[config.mk]
export PLATFORM = ihp-sg13g2
export DESIGN_NAME = multi_debounce
export DESIGN_NICKNAME = d
export VERILOG_FILES = /design/src/rtl/debounce_pkg.sv /design/src/rtl/debounce_channel.sv /design/src/rtl/multi_debounce.sv
export SDC_FILE = /design/constraint.sdc
export NUM_CORES = 1
export LEC_CHECK = 0
export BUFFER_PORTS_ARGS = -buffer_cell sg13g2_buf_2
export CAP_MARGIN = 20
export CORE_ASPECT_RATIO = 0.9
export CORE_MARGIN = 22
export CORE_UTILIZATION = 61
export DETAILED_ROUTE_END_ITERATION = 6
export PLACE_DENSITY = 0.83
export SETUP_SLACK_MARGIN = 0.05
export SYNTH_ARGS = -nofsm -noshare
export SYNTH_HDL_FRONTEND = slang
export SYNTH_SLANG_ARGS = --single-unit
[constraint.sdc]
create_clock -name clk -period 2.1 [get_ports clk]
set_input_delay 0.42 -clock clk [delete_from_list [all_inputs] [get_ports clk]]
set_output_delay 0.42 -clock clk [all_outputs]
set_load 0.05 [all_outputs]
[src/rtl/debounce_pkg.sv]
// Shared types for the multi-channel debouncer.
package debounce_pkg;

    typedef enum logic [1:0] {
        ST_LOW     = 2'd0,
        ST_PEND_HI = 2'd1,
        ST_HIGH    = 2'd2,
        ST_PEND_LO = 2'd3
    } db_state_e;

    // True in the states where the debounced level reads high.
    function automatic logic level_of(input db_state_e s);
        return (s == ST_HIGH) || (s == ST_PEND_LO);
    endfunction

endpackage

[src/rtl/debounce_channel.sv]
// One debounce channel: FSM, stability counter, hold counter and pulse registers.
module debounce_channel
    import debounce_pkg::*;
#(
    parameter int STABLE_TICKS = 10,
    parameter int LONG_TICKS   = 1000
) (
    input  logic clk,
    input  logic reset_n,
    input  logic sync,
    input  logic tick,
    output logic level,
    output logic rise,
    output logic fall,
    output logic long_press
);

    localparam int CW = $clog2(STABLE_TICKS + 1);
    localparam int HW = $clog2(LONG_TICKS + 1);

    db_state_e       state_q, state_d;
    logic [CW-1:0]   cnt_q, cnt_d;
    logic [HW-1:0]   hold_q, hold_d;
    logic            level_d, rise_d, fall_d, long_d;

    // State and counter registers.
    always_ff @(posedge clk or negedge reset_n) begin
        if (!reset_n) begin
            state_q <= ST_LOW;
            cnt_q   <= '0;
            hold_q  <= '0;
        end else begin
            state_q <= state_d;
            cnt_q   <= cnt_d;
            hold_q  <= hold_d;
        end
    end

    // Next state: a bounce back to the stable level wins over a coinciding tick.
    always_comb begin
        state_d = state_q;
        cnt_d   = cnt_q;
        unique case (state_q)
            ST_LOW: if (sync) begin
                state_d = ST_PEND_HI;
                cnt_d   = '0;
            end
            ST_PEND_HI: begin
                if (!sync)
                    state_d = ST_LOW;
                else if (tick) begin
                    if (cnt_q == CW'(STABLE_TICKS - 1)) state_d = ST_HIGH;
                    else                                cnt_d   = cnt_q + CW'(1);
                end
            end
            ST_HIGH: if (!sync) begin
                state_d = ST_PEND_LO;
                cnt_d   = '0;
            end
            ST_PEND_LO: begin
                if (sync)
                    state_d = ST_HIGH;
                else if (tick) begin
                    if (cnt_q == CW'(STABLE_TICKS - 1)) state_d = ST_LOW;
                    else                                cnt_d   = cnt_q + CW'(1);
                end
            end
            default: state_d = ST_LOW;
        endcase
    end

    // Outputs and hold counter; a release glitch (PEND_LO -> HIGH) stays part of the
    // same press, so the hold count only restarts on a fresh accepted press.
    always_comb begin
        level_d = level_of(state_d);
        rise_d  = (state_q == ST_PEND_HI) && (state_d == ST_HIGH);
        fall_d  = (state_q == ST_PEND_LO) && (state_d == ST_LOW);
        hold_d  = hold_q;
        long_d  = 1'b0;
        if (rise_d)
            hold_d = '0;
        else if (tick && level_of(state_q) && hold_q != HW'(LONG_TICKS)) begin
            hold_d = hold_q + HW'(1);
            long_d = (hold_q == HW'(LONG_TICKS - 1));
        end
    end

    // Registered outputs.
    always_ff @(posedge clk or negedge reset_n) begin
        if (!reset_n) begin
            level      <= 1'b0;
            rise       <= 1'b0;
            fall       <= 1'b0;
            long_press <= 1'b0;
        end else begin
            level      <= level_d;
            rise       <= rise_d;
            fall       <= fall_d;
            long_press <= long_d;
        end
    end

endmodule

[src/rtl/multi_debounce.sv]
// N-channel debouncer: per-bit synchronizer, one shared tick prescaler, N channels.
module multi_debounce
    import debounce_pkg::*;
#(
    parameter int N            = 4,
    parameter int PRESCALE     = 1000,
    parameter int STABLE_TICKS = 10,
    parameter int LONG_TICKS   = 1000
) (
    input  logic         clk,
    input  logic         reset_n,
    input  logic [N-1:0] in,
    output logic [N-1:0] level,
    output logic [N-1:0] rise,
    output logic [N-1:0] fall,
    output logic [N-1:0] long_press
);

    // PRESCALE=1 still needs a 1-bit counter that simply stays at 0.
    localparam int PW = (PRESCALE > 1) ? $clog2(PRESCALE) : 1;

    logic [N-1:0]  sync_q1, sync;
    logic [PW-1:0] pre_q;
    logic          tick;

    // Two-flop synchronizer on every raw input.
    always_ff @(posedge clk or negedge reset_n) begin
        if (!reset_n) begin
            sync_q1 <= '0;
            sync    <= '0;
        end else begin
            sync_q1 <= in;
            sync    <= sync_q1;
        end
    end

    assign tick = (pre_q == PW'(PRESCALE - 1));

    // Shared prescaler, wraps after PRESCALE-1.
    always_ff @(posedge clk or negedge reset_n) begin
        if (!reset_n)  pre_q <= '0;
        else if (tick) pre_q <= '0;
        else           pre_q <= pre_q + PW'(1);
    end

    for (genvar i = 0; i < N; i++) begin : g_ch
        debounce_channel #(
            .STABLE_TICKS (STABLE_TICKS),
            .LONG_TICKS   (LONG_TICKS)
        ) u_ch (
            .clk        (clk),
            .reset_n    (reset_n),
            .sync       (sync[i]),
            .tick       (tick),
            .level      (level[i]),
            .rise       (rise[i]),
            .fall       (fall[i]),
            .long_press (long_press[i])
        );
    end

endmodule

### Yosys cells after proc, flatten, opt, wreduce, memory -nomap -nowiden

Cells that the tools add are included.

| storage, ports and cells | value |
|---|---|
| input bits | 6 |
| register bits after elaboration | 98 |
| RAM bits | 0 |
| latch bits | 0 |
| output and inout port bits | 16 |
| memory bits (read-only) | 0 |
| memories kept | 0 |

| cells by class | value |
|---|---|
| add/sub/neg operators | 9 |
| shift-type cells | 0 |
| $lt $le $gt $ge | 0 |
| multipliers | 0 |
| divide/modulo/power cells | 0 |
| equal/unequal tests | 49 |
| multiplexer cells | 81 |
| bitwise gates (word level) | 0 |
| reduce and logical (&&, ||, !) cells | 40 |

Operators by type and width:

| operator | number |
|---|---|
| 4-bit two-way mux | 24 |
| 10-bit two-way mux | 9 |
| 2-bit two-way mux | 32 |
| 4-bit one-hot mux with 4 select lines | 4 |
| 10-bit by 1-bit adder with 10-bit output (second input constant) | 5 |
| 10-bit equality test (second input constant) | 5 |
| 10-bit != test (second input constant) | 4 |
| 2-bit equality test (second input constant) | 16 |
| 2-bit != test (second input constant) | 16 |
| 2-bit one-hot mux with 4 select lines | 4 |
| 4-bit by 1-bit adder with 4-bit output (second input constant) | 4 |
| 4-bit equality test (second input constant) | 4 |
| 1-bit logical AND | 16 |
| 2-bit zero test | 8 |
| 4-bit AND reduction | 4 |
| 2-bit by 1-bit equality test with 1-bit output (second input constant) | 4 |
| 1-bit logical OR | 8 |
| 1-bit two-way mux | 8 |
| 2-bit nonzero test | 4 |

### Longest topological paths before layout

Gate-level depths: netlist (run 1).

| logic depth | value |
|---|---|
| depth in word-level cells | 8 |
| mapped depth | 8 |
| gate-level depth less buffers | 5 |

### Modules after synthesis

Synthesis (run 1) repeated with hierarchy kept, for this count alone.

| unflattened totals | value |
|---|---|
| cell total of the unflattened synthesis | 454 |
| area total of the unflattened synthesis | 8268.2 µm² |

By module, submodules not included:

| module | cells an instance | area an instance (µm²) | instances |
|---|---|---|---|
| debounce_channel | 96 | 1718.2 | 4 |
| multi_debounce | 70 | 1395.3 | 1 |

### Worst setup path after synthesis (run 1)

Ideal clock, no wire load.

| timing | value |
|---|---|
| kind | reg-to-reg |
| from | register pre_q[0] |
| to | register g_ch[3].u_ch.hold_q[8] |
| slack | 0.793 ns |
| clock period less this slack | 1.307 ns |
| cell stages (with the launch flop) | 8 |
| data required time | 1.980 ns |
| arrival | 1.187 ns |
| setup time | 0.120 ns |
| buffers on the path | 2 |
| cells stage by stage | dfrbpq_1 nand4_1 or4_1 buf_4 buf_2 nor4_1 xnor2_1 nor2_1 |

| on the way | value |
|---|---|
| cells in the longest elaborated chain, start to end | 7 |
| elaborated cells on any way between the ends | 12 |
| classes of those cells | 2 x eq/ne; 6 x mux; 4 x reduce/logical |

Ends and longest elaborated chain:

| element | RTL line | text |
|---|---|---|
| from (decl) | multi_debounce.sv:23 | `logic [PW-1:0] pre_q;` |
| from (signal assigned) | multi_debounce.sv:43 | `else pre_q <= pre_q + PW'(1);` |
| 10-bit equality test * | multi_debounce.sv:37 | `assign tick = (pre_q == PW'(PRESCALE - 1));` |
| 2-bit two-way mux (on tied branches) | debounce_channel.sv:63, debounce_channel.sv:51 |  |
| 2-bit two-way mux (on tied branches) | debounce_channel.sv:61, debounce_channel.sv:49 |  |
| 2-bit one-hot mux with 4 select lines | debounce_channel.sv:43 | `unique case (state_q)` |
| 2-bit equality test | debounce_channel.sv:76 | `rise_d = (state_q == ST_PEND_HI) && (state_d == ST_HIGH);` |
| 1-bit logical AND | debounce_channel.sv:76 |  |
| 10-bit two-way mux / 2-bit nonzero test (equally long branches) | - |  |
| to (signal assigned) | debounce_channel.sv:35 | `hold_q <= hold_d;` |
| to (decl) | debounce_channel.sv:23 | `logic [HW-1:0] hold_q, hold_d;` |

Mark *: on every way between the ends. The rest lies on a longest branch, timed or not.
A chain may end at the register's enable or synchronous reset.

### Worst setup path after layout (run 1)

| timing | value |
|---|---|
| from | register pre_q[0] |
| to | register g_ch[0].u_ch.hold_q[4] |

| on the way | value |
|---|---|
| cells in the longest elaborated chain, start to end | 7 |
| elaborated cells on any way between the ends | 12 |
| classes of those cells | 2 x eq/ne; 6 x mux; 4 x reduce/logical |

Ends and longest elaborated chain:

| element | RTL line |
|---|---|
| 10-bit equality test * | multi_debounce.sv:37 |
| 2-bit two-way mux (on tied branches) | debounce_channel.sv:63, debounce_channel.sv:51 |
| 2-bit two-way mux (on tied branches) | debounce_channel.sv:61, debounce_channel.sv:49 |
| 2-bit one-hot mux with 4 select lines | debounce_channel.sv:43 |
| 2-bit equality test | debounce_channel.sv:76 |
| 1-bit logical AND | debounce_channel.sv:76 |
| 10-bit two-way mux / 2-bit nonzero test (equally long branches) | - |
| to (signal assigned) | debounce_channel.sv:35 |
| to (decl) | debounce_channel.sv:23 |

Marked as above.

==> flow_summary.json, run 1 <==
{
  "nets": 506,
  "grt-ovfl-total": 0,
  "r2r_end": "g_ch[0].u_ch.hold_q[4]",
  "drive_gt1_share_pct": 8.400,
  "path_clk_slew_ns": 0.03,
  "worstSetupStartpoint": "pre_q[0]",
  "cts_hold_buf": 0,
  "rsz0062_at_grt": "no",
  "insertedDiodeCount": 0,
  "drv_fanout": 1,
  "cap_violations": 0,
  "clkPwrFrac_pct": 28.5,
  "p_int_mw": 3.004,
  "core_area_sq_um": 12950,
  "grt_pass1_vias": 3170,
  "period_needed_ns": 1.729,
  "tritoncts": "done",
  "fmax_mhz": 578.4,
  "endpoint_kind": "flop",
  "synth_cell_types": 29,
  "startpoint_type": "flop",
  "wl_metal2_mm": 6.328,
  "place_inst": 481,
  "slew_headroom_pct": 83.35,
  "crit_path_end": "g_ch[0].u_ch.hold_q[4]",
  "ys_ff_latch": 94,
  "gp_congestion": 0.4934,
  "cts_sinks": 94,
  "synth-main-ff-cell": "dfrbpq_1",
  "swShare_pct": 12.97,
  "fin_skew_ns": 0.005198,
  "ant_nets": 0,
  "dr_total_vias": 3294,
  "worst-r2r-cell-count": 7,
  "via_per_inst": 6.588,
  "io_buffers": 21,
  "dr_wl_metal3_mm": 4.718,
  "fin_util_pct": 67.32,
  "finalWorstSetupSlack_ns": 0.3710,
  "comb_power_share_pct": 1.4,
  "p_sw_mw": 0.4478,
  "r2r-start": "pre_q[0]",
  "place_worst_setup_slack_ns": 0.3649,
  "initialDrtViolationCount": 174,
  "tap_cells": 0,
  "wl_per_cell_um": 22.58,
  "fin_tns_setup_ns": 0,
  "hold_path.class": "input port to flop",
  "grt_max_degree": 17,
  "max-vdd-ir-drop_mv": 4.718,
  "die_h_um": 154.3,
  "worst_ep_required_time_ns": 2.31,
  "syn_area_sq_um": 8243,
  "reg2reg_setup_slack_ns": 0.37,
  "ys_seq_area_share_pct": 55.87,
  "syn_area_per_cell_sq_um": 17.46,
  "cp_data_arrival_time_ns": 1.94,
  "ys_top_cells_by_area": "dfrbpq_1 (56%), xnor2_1 (4.4%), nor2_1 (3.6%)",
  "grt_antenna_before_repair": 0,
  "seq_power_share_pct": 70.1,
  "clock_tree.buffer_depth": 2,
  "synth.top_cell.area_share_pct": 55.87,
  "violations": "max-fanout violations",
  "clkLatencyLatePin_ns": 0.33,
  "post_cts_resized": 0,
  "die_area_sq_um": 25690,
  "synthTopCellsByCount": "dfrbpq_1 (94), nor2_1 (41), buf_1 (34)",
  "crit_fanout": 8,
  "p_leak_nw": 308.3,
  "h-tree-depth": 4,
  "synth_most_common_cell": "dfrbpq_1",
  "fin_cells": 500,
  "setup_viol_count_final": 0,
  "yosysWarnings": 1,
  "firstDrtPassIters": 4,
  "die_w_um": 166.5,
  "cts_root_buf": "buf_4",
  "syn-num-nets": 478,
  "wl_mm": 11.29,
  "cts_buffers": 17,
  "start_util_pct": 63.63,
  "grtUsageTotal_pct": 6.180,
  "tightestPinTransition_ns": 0.4175,
  "hold_viol": 0,
  "std_cell_rows": 28,
  "power_density_nw_per_um2": 395.8,
  "synthCells": 472,
  "synth_top_area_cell": "dfrbpq_1",
  "grt_pass1_wl_mm": 18.89,
  "period_share_pct": 82.33,
  "slew_viol_final": 0,
  "areaGrowthSynthToFinish_pct": 5.811,
  "outcome": "complete, but fails checks",
  "hpwl_mm": 8.409,
  "drc": 0,
  "dr_wl_metal4_um": 227,
  "cts_setup_buffers": 0,
  "criticalPathCategory": "flop to flop",
  "ioPinCount": 22
}
critical path, stage by stage, from the launching register on:
cell and delay [ns]:
dfrbpq_1 0.22, nand4_1 0.27, nor4_2 0.27, buf_1 0.22, buf_2 0.15, and4_1 0.22
buf_1 0.18, nor2_1 0.07
kinds of logic (layout without fill, tap and decap cells):
kind of cell / after synthesis / count (layout) / share of synthesized area [%]
xor+xnor: 34 / 34 / 5.987
mux: 3 / 3 / 0.6604
flops: 94 / 94 / 55.87
compound gates: 68 / 68 / 8.144
buf+inv: 65 / 93 / 5.657
simple gates: 208 / 208 / 23.69
metrics by stage:
step / hold slack [ns] / power, mW / area (sq um)
2_1_floorplan: 0.1836 / 2.459 / 8243
3_3_place_gp: 0.1838 / 2.491 / 8319
3_5_place_dp: 0.1842 / 2.493 / 8319
4_1_cts: 0.1579 / 3.473 / 8722
5_1_grt: 0.1305 / 3.541 / 8722
6_report: 0.1750 / 3.452 / 8722
flip-flops by register name (all words and copies together), names as in the netlist:
signal,count
g_ch.u_ch.fall,4
g_ch.u_ch.rise,4
g_ch.u_ch.state_q,4
sync,4
g_ch.u_ch.hold_q,40
g_ch.u_ch.long_press,4
pre_q,10
sync_q1,4
g_ch.u_ch.level,4
g_ch.u_ch.cnt_q,16
cells in the final DEF, fill, tap and decap left out:
master,count
dfrbpq_1,94
nor2_1,41
o21ai_1,32
buf_1,31
nor4_1,26
xnor2_1,25
nand2_1,25
buf_2,23
inv_1,22
nand3_1,21
a21oi_1,20
nand4_1,19
nor3_1,18
nand2b_1,16
buf_8,16
a21o_1,14
xor2_1,9
or2_1,8
and2_1,7
or3_1,7
and3_1,6
nand3b_1,4
and4_1,3
nor2b_1,3
mux2_1,3
or4_1,2
a22oi_1,2
nor4_2,1
nand2_2,1
buf_4,1
per-layer routing:
| metal | vias up | track usage (%) | part of all wire [%] |
|---|---|---|---|
| Metal1 | 1753 | - | - |
| Metal2 | 1482 | 16.46 | 56 |
| Metal3 | 57 | 9.188 | 42 |
| Metal4 | 2 | 0 | 2.0 |
| Metal5 | - | 0 | 0.13 |
worst min-delay path by stage:
stage / from / to / slack, ns / depth (start not counted)
3_3_place_gp: sync_q1[1] / sync[1] / 0.18 / 0
2_1_floorplan: sync_q1[0] / sync[0] / 0.18 / 0
5_1_grt: in[0] / sync_q1[0] / 0.13 / 1
3_5_place_dp: sync_q1[0] / sync[0] / 0.18 / 0
4_1_cts: in[2] / sync_q1[2] / 0.16 / 1
6_report: in[0] / sync_q1[0] / 0.18 / 1
area by class of cell:
class,count,area [sq um]
fillers,607,4233
clock inverters,2,10.89
flip-flops and latches,94,4605
multi-input cells,313,3172
inverters,20,108.9
clock buffers,17,391.9
repair buffers,54,433.6
power by group through the flow:
stage,logic (mW),registers (mW),clock network [mW]
finish,0.0484,2.42,0.984
global route,0.0543,2.42,1.07
CTS,0.0491,2.42,1.01
detailed placement,0.0489,2.44,0
global placement,0.0470,2.44,0
floorplan,0.0146,2.44,0
Note: power is estimated with default switching activity, not from simulation.
==> inputs of run 2 (changes only) <==
--- a/config.mk
+++ b/config.mk
@@ -9,9 +9,9 @@
 export CAP_MARGIN = 20
 export CORE_ASPECT_RATIO = 0.9
 export CORE_MARGIN = 22
-export CORE_UTILIZATION = 61
+export CORE_UTILIZATION = 60
 export DETAILED_ROUTE_END_ITERATION = 6
-export PLACE_DENSITY = 0.83
+export PLACE_DENSITY = 0.82
 export SETUP_SLACK_MARGIN = 0.05
 export SYNTH_ARGS = -nofsm -noshare
 export SYNTH_HDL_FRONTEND = slang
==> constraint.sdc (replaced) <==
create_clock -name clk -period 1.8 [get_ports clk]
set_input_delay 0.36 -clock clk [delete_from_list [all_inputs] [get_ports clk]]
set_output_delay 0.36 -clock clk [all_outputs]
set_load 0.05 [all_outputs]
==> run 2 against run 1 <==
  * The flow still finishes with violations (max-fanout violations)
  * Die area increased by 1.2%
  * Routed wire length shrank 1.4%
  * Combinational power up 18%
  * Power rose by 17%
  * First-iteration DRC count grew 36%
  * Cell count grew 1.0%
  * Worst setup slack lost 0.13 ns
  * Fmax grew 11%
  * Largest power group unchanged
==> flow_summary.json, run 2 (synthesis results as in run 1) <==
{
  "period_needed_ns": 1.558,
  "tap_cells": 0,
  "ioPinCount": 22,
  "initialDrtViolationCount": 237,
  "setup_viol_count_final": 0,
  "die_w_um": 167.6,
  "start_util_pct": 60.96,
  "top_register": "g_ch.u_ch.hold_q",
  "tritoncts": "done",
  "grt_max_degree": 17,
  "final_common_cell": "dfrbpq_1",
  "core_area_sq_um": 13520,
  "outcome": "complete, but fails checks",
  "drive_gt1_share_pct": 8.317,
  "wl_per_cell_um": 22.03,
  "whs_ns": 0.1048,
  "die_h_um": 155.2,
  "cts_hold_buf": 0,
  "mostFrequentLayoutCells": "dfrbpq_1 (94), nor2_1 (41), buf_1 (36), o21ai_1 (32), nor4_1 (26)",
  "drv_fanout": 1,
  "wl_mm": 11.13,
  "criticalPathCategory": "flop to flop",
  "slew_viol_final": 0,
  "io_buffers": 21,
  "hpwl_mm": 8.179,
  "fin_tns_setup_ns": 0,
  "std_cell_rows": 29,
  "largest_reg_flops": 40,
  "clock_tree.buffer_depth": 2,
  "nets": 511,
  "fin_skew_ns": 0.01116,
  "clkLatencyLatePin_ns": 0.34,
  "cap_violations": 0,
  "power_density_nw_per_um2": 461.8,
  "h-tree-depth": 4,
  "cts_sinks": 94,
  "cts_root_buf": "buf_4",
  "grt_pass1_vias": 3192,
  "reg_top3": "g_ch.u_ch.hold_q: 40 flops, g_ch.u_ch.cnt_q: 16 flops, pre_q: 10 flops",
  "violations": "max-fanout violations",
  "rsz0062_at_grt": "no",
  "gp_congestion": 0.4877,
  "fmax_mhz": 641.7,
  "crit_fanout": 8,
  "via_per_inst": 6.507,
  "endpoint_kind": "flop",
  "grtUsageTotal_pct": 6.086,
  "post_cts_resized": 0,
  "grt_antenna_before_repair": 0,
  "startpoint_type": "flop",
  "grt-ovfl-total": 0,
  "grt_pass1_wl_mm": 18.80,
  "hold_viol": 0,
  "max-vdd-ir-drop_mv": 8.588,
  "ant_nets": 0,
  "die_area_sq_um": 26000,
  "drc": 0,
  "tightestPinTransition_ns": 0.3862,
  "insertedDiodeCount": 0,
  "multi_input_area_sq_um": 3172,
  "fillers": 654,
  "path_clk_slew_ns": 0.04,
  "register_area_sq_um": 4605,
  "p_leak_nw": 341.4,
  "dr_total_vias": 3286,
  "period_share_pct": 86.58,
  "slew_headroom_pct": 84.60,
  "hold_path.class": "input port to flop",
  "cp_data_arrival_time_ns": 1.77,
  "worst_ep_required_time_ns": 2.01,
  "areaGrowthSynthToFinish_pct": 6.317,
  "cts_buffers": 17,
  "firstDrtPassIters": 4
}
[run 2: cell types whose count changed in the layout (fill, tap and decap cells not counted), sizes merged]
cell,previous run,this run
buf,71,76
[run 2: stage by stage]
| stage | power (mW) | setup WS (ns) | std cells | cell area, sq um | util (%) |
|---|---|---|---|---|---|
| after floorplan | 2.869 | 0.4931 | 472 | 8243 | - |
| after detailed placement | 2.910 | 0.1832 | 485 | 8354 | 61.77 |
| after global placement | 2.908 | 0.2521 | 485 | 8354 | 61.77 |
| after global routing | 4.155 | 0.07883 | 505 | 8764 | 64.81 |
| final | 4.047 | 0.2415 | 505 | 8764 | 64.81 |
| after CTS | 4.073 | 0.1612 | 504 | 8756 | 64.75 |
[run 2: final cells by class]
class                      instances  share of cell area, %
sequential                        94                  52.55
multi-input combinational        313                  36.19
timing repair buffer              59                  5.424
clock buffer                      17                  4.472
inverter                          20                  1.242
clock inverter                     2                 0.1242
[run 2: routing by layer]
metal   wire [um]  global-route usage [%]  part of all wire (%)
Metal5          0                       0                     0
Metal4        231                 0.07086                   2.1
Metal3       4513                   9.045                    41
Metal2       6381                   16.16                    57
[run 2: worst paths after layout]
check / from / end / slack [ns] / cells past startpoint
max in group asynchronous: reset_n / g_ch[1].u_ch.rise / 1.02 / 3
worst max-delay path: pre_q[1] / g_ch[0].u_ch.hold_q[9] / 0.24 / 7
worst max register to register: pre_q[1] / g_ch[0].u_ch.hold_q[9] / 0.24 / 7
worst min-delay path: in[3] / sync_q1[3] / 0.10 / 1
min in group asynchronous: reset_n / g_ch[3].u_ch.hold_q[1] / 0.24 / 1
worst min register to register: sync_q1[1] / sync[1] / 0.19 / 0
[run 2: power breakdown]
part / total, mW / internal [mW] / switching [mW]
Clock: 1.17 / 0.674 / 0.493
Sequential: 2.82 / 2.82 / 0.00624
Combinational: 0.0569 / 0.0164 / 0.0405
Total: 4.05 / 3.51 / 0.540
[run 2: repair_timing]
item | 4_1_cts | 5_1_grt
setup endpoints to repair | 0 | 9
setup buffers | 0 | 1
endpoints found under the hold margin | 0 | 0
[run 2: critical path, stage by stage (launching register included)]
cell	delay [ns]
dfrbpq_1	0.22
nand4_1	0.20
nor4_2	0.21
buf_1	0.17
buf_1	0.16
and4_1	0.22
buf_1	0.18
nor2_1	0.08
==> inputs of run 3 (changes only) <==
--- a/config.mk
+++ b/config.mk
@@ -5,13 +5,14 @@
 export SDC_FILE = /design/constraint.sdc
 export NUM_CORES = 1
 export LEC_CHECK = 0
+export ABC_AREA = 1
 export BUFFER_PORTS_ARGS = -buffer_cell sg13g2_buf_2
 export CAP_MARGIN = 20
 export CORE_ASPECT_RATIO = 0.9
 export CORE_MARGIN = 22
 export CORE_UTILIZATION = 60
 export DETAILED_ROUTE_END_ITERATION = 6
-export PLACE_DENSITY = 0.82
+export PLACE_DENSITY = 0.81
 export SETUP_SLACK_MARGIN = 0.05
 export SYNTH_ARGS = -nofsm -noshare
 export SYNTH_HDL_FRONTEND = slang
==> run 3 against run 2 <==
  * The run still ends with max-fanout violations unresolved
  * Worst setup slack got worse by 0.046 ns
  * Global-route usage rose by 1.0 points
  * Register-to-register slack got worse by 0.05 ns
  * Clock power barely moved
  * First-iteration DRC count rose by 14%
  * Worst hold slack improved by 0.0037 ns
  * Core utilization fell by 0.38 points
  * Synthesized cell count rose by 26%
  * Count of clock-buffer cells in the layout did not move
  * Non-clock buffer count fell by 15
  * Fmax fell by 2.9%
  * Critical path type unchanged
  * Largest cell class unchanged
==> flow_summary.json, run 3 <==
{
  "outcome": "complete, but fails checks",
  "violations": "max-fanout violations",
  "tightestPinTransition_ns": 0.3304,
  "synth-simple-area-share_pct": 29.64,
  "grtUsageTotal_pct": 7.105,
  "hold_viol": 0,
  "slew_viol_final": 0,
  "drc": 0,
  "seq_power_share_pct": 69.1,
  "worst_ep_required_time_ns": 2.02,
  "grt-ovfl-total": 0,
  "post_cts_resized": 0,
  "period_needed_ns": 1.605,
  "grt_antenna_before_repair": 0,
  "hp-start": "in[0]",
  "synthTopCellsByCount": "nand2_1 (98), dfrbpq_1 (94), nor2_1 (76)",
  "areaGrowthSynthToFinish_pct": 5.936,
  "critPathBufInv": 2,
  "ys_seq_area_share_pct": 52.49,
  "ioPinCount": 22,
  "tap_cells": 0,
  "drive_gt1_share_pct": 11.13,
  "nets": 635,
  "synth_comb_area_leader": "simple AND/OR/NAND/NOR gates",
  "reg_top3": "g_ch.u_ch.hold_q: 40 flops, g_ch.u_ch.cnt_q: 16 flops, pre_q: 10 flops",
  "hold_depth": 1,
  "final_common_cell": "nand2_1",
  "synthCells": 593,
  "clkLatencyLatePin_ns": 0.34,
  "dr_total_vias": 3898,
  "whs_ns": 0.1084,
  "drv_fanout": 1,
  "mostFrequentLayoutCells": "nand2_1 (98), dfrbpq_1 (94), nor2_1 (76), inv_1 (73), nand3_1 (49)",
  "design_power_total_mw": 4.271,
  "die_w_um": 171.5,
  "core_area_sq_um": 14420,
  "synth_xor_area_share_pct": 3.309,
  "comb_power_share_pct": 3.6,
  "synth_most_common_cell": "nand2_1",
  "io_buffers": 21,
  "h-tree-depth": 4,
  "ys_ff_latch": 94,
  "start_util_pct": 60.82,
  "r2r_end": "g_ch[2].u_ch.hold_q[9]",
  "fin_util_pct": 64.43,
  "clock_tree.buffer_depth": 2,
  "via_per_inst": 6.197,
  "ant_nets": 0,
  "muxShareOfSynthArea_pct": 0,
  "cp_top_family": "simple AND/OR/NAND/NOR gates",
  "rsz0062_at_grt": "no",
  "fmax_mhz": 623.1,
  "synth_cell_types": 28,
  "endpoint_kind": "flop",
  "crit_chain": "nand3_1 -> nor3_2 -> buf_1 -> nand3_1 -> o21ai_1 -> inv_2 -> nand2_1 -> nand2_1",
  "synth_top_area_cell": "dfrbpq_1",
  "p_sw_mw": 0.6325,
  "dpl-instance-area_sq_um": 8891,
  "ys_top_cells_by_area": "dfrbpq_1 (52%), nand2_1 (8.1%), nor2_1 (6.3%)",
  "cts_buffers": 17,
  "max-vdd-ir-drop_mv": 5.737,
  "p_int_mw": 3.638,
  "fin_skew_ns": 0.004002,
  "std_cell_rows": 30,
  "setup_viol_count_final": 0,
  "power_density_nw_per_um2": 459.6,
  "path_clk_slew_ns": 0.03,
  "crit_fanout": 7,
  "worstSetupStartpoint": "pre_q[0]",
  "largest_reg_flops": 40,
  "p_leak_nw": 365.7,
  "yosysWarnings": 1,
  "clkPwrFrac_pct": 27.4,
  "cts_setup_buffers": 0,
  "hpwl_mm": 10.34,
  "top_register": "g_ch.u_ch.hold_q",
  "crit_slowest_cell": "nand3_1",
  "stdcell_area_sq_um": 9293,
  "cts_root_buf": "buf_4",
  "firstDrtPassIters": 4,
  "initialDrtViolationCount": 269,
  "syn_area_sq_um": 8773,
  "syn-num-nets": 599,
  "grt_pass1_wl_mm": 22.67,
  "period_share_pct": 89.16,
  "grt_pass1_vias": 3773,
  "grt_max_degree": 17,
  "cap_violations": 0,
  "slew_headroom_pct": 86.82,
  "synth.top_cell.area_share_pct": 52.49,
  "wl_per_cell_um": 21.72,
  "hold_path.class": "input port to flop",
  "reg2reg_setup_slack_ns": 0.20,
  "path_depth": 8,
  "cts_hold_buf": 0,
  "synth_compound_area_share_pct": 6.618,
  "cts_sinks": 94,
  "die_h_um": 158.7,
  "startpoint_type": "flop",
  "die_area_sq_um": 27210,
  "wl_mm": 13.66,
  "fin_tns_setup_ns": 0,
  "r2r-start": "pre_q[0]",
  "tritoncts": "done",
  "cp_data_arrival_time_ns": 1.83,
  "criticalPathCategory": "flop to flop",
  "synth-main-ff-cell": "dfrbpq_1",
  "syn_area_per_cell_sq_um": 14.79,
  "gp_congestion": 0.4720,
  "whs_endpoint": "sync_q1[0]",
  "insertedDiodeCount": 0,
  "slowest_delay_ns": 0.31,
  "worst-r2r-cell-count": 8,
  "swShare_pct": 14.81
}
==> run 3: cell type report <==
class / instances / area (sq um)
Inverter: 80 / 455.4
Clock buffer: 17 / 391.9
Fill cell: 727 / 5131
Sequential cell: 94 / 4605
Clock inverter: 2 / 10.89
Multi-Input combinational cell: 392 / 3471
Timing Repair Buffer: 44 / 359.3
==> run 3: stage by stage <==
step / cells / worst slack, ns
floorplan: 593 / 0.7175
detailed placement: 610 / 0.2158
CTS: 629 / 0.2058
finish: 629 / 0.1950
global placement: 610 / 0.3482
global route: 629 / 0.06991
==> run 3: cell families (layout without fill, tap and decap cells) <==
kind of cell           after synthesis  after routing
buffers and inverters              107            143
AND/OR/NAND/NOR                    308            308
AO/OA/AOI/OAI                       64             64
flip-flops                          94             94
XOR/XNOR                            20             20
==> run 3: worst max path at each step <==
stage and to:
2_1_floorplan g_ch[2].u_ch.hold_q[8], 3_3_place_gp g_ch[2].u_ch.hold_q[9], 3_5_place_dp g_ch[2].u_ch.hold_q[8], 4_1_cts g_ch[2].u_ch.hold_q[8], 5_1_grt g_ch[2].u_ch.hold_q[9], 6_report g_ch[2].u_ch.hold_q[9]
==> run 3: power by group through the flow <==
stage               Combinational [mW]  Clock (mW)  Sequential [mW]
detailed placement               0.152           0             2.98
finish                           0.152        1.17             2.95
floorplan                       0.0929           0             2.97
global route                     0.174        1.26             2.96
global placement                 0.141           0             2.97
CTS                              0.152        1.19             2.95
==> run 3: per-layer routing <==
layer / wire [um] / GRT usage (%) / vias up
Metal1: - / - / 2033
Metal2: 7708 / 19.37 / 1767
Metal3: 5428 / 9.960 / 98
Metal4: 523 / 0.09873 / 0
Metal5: 0 / 0 / -
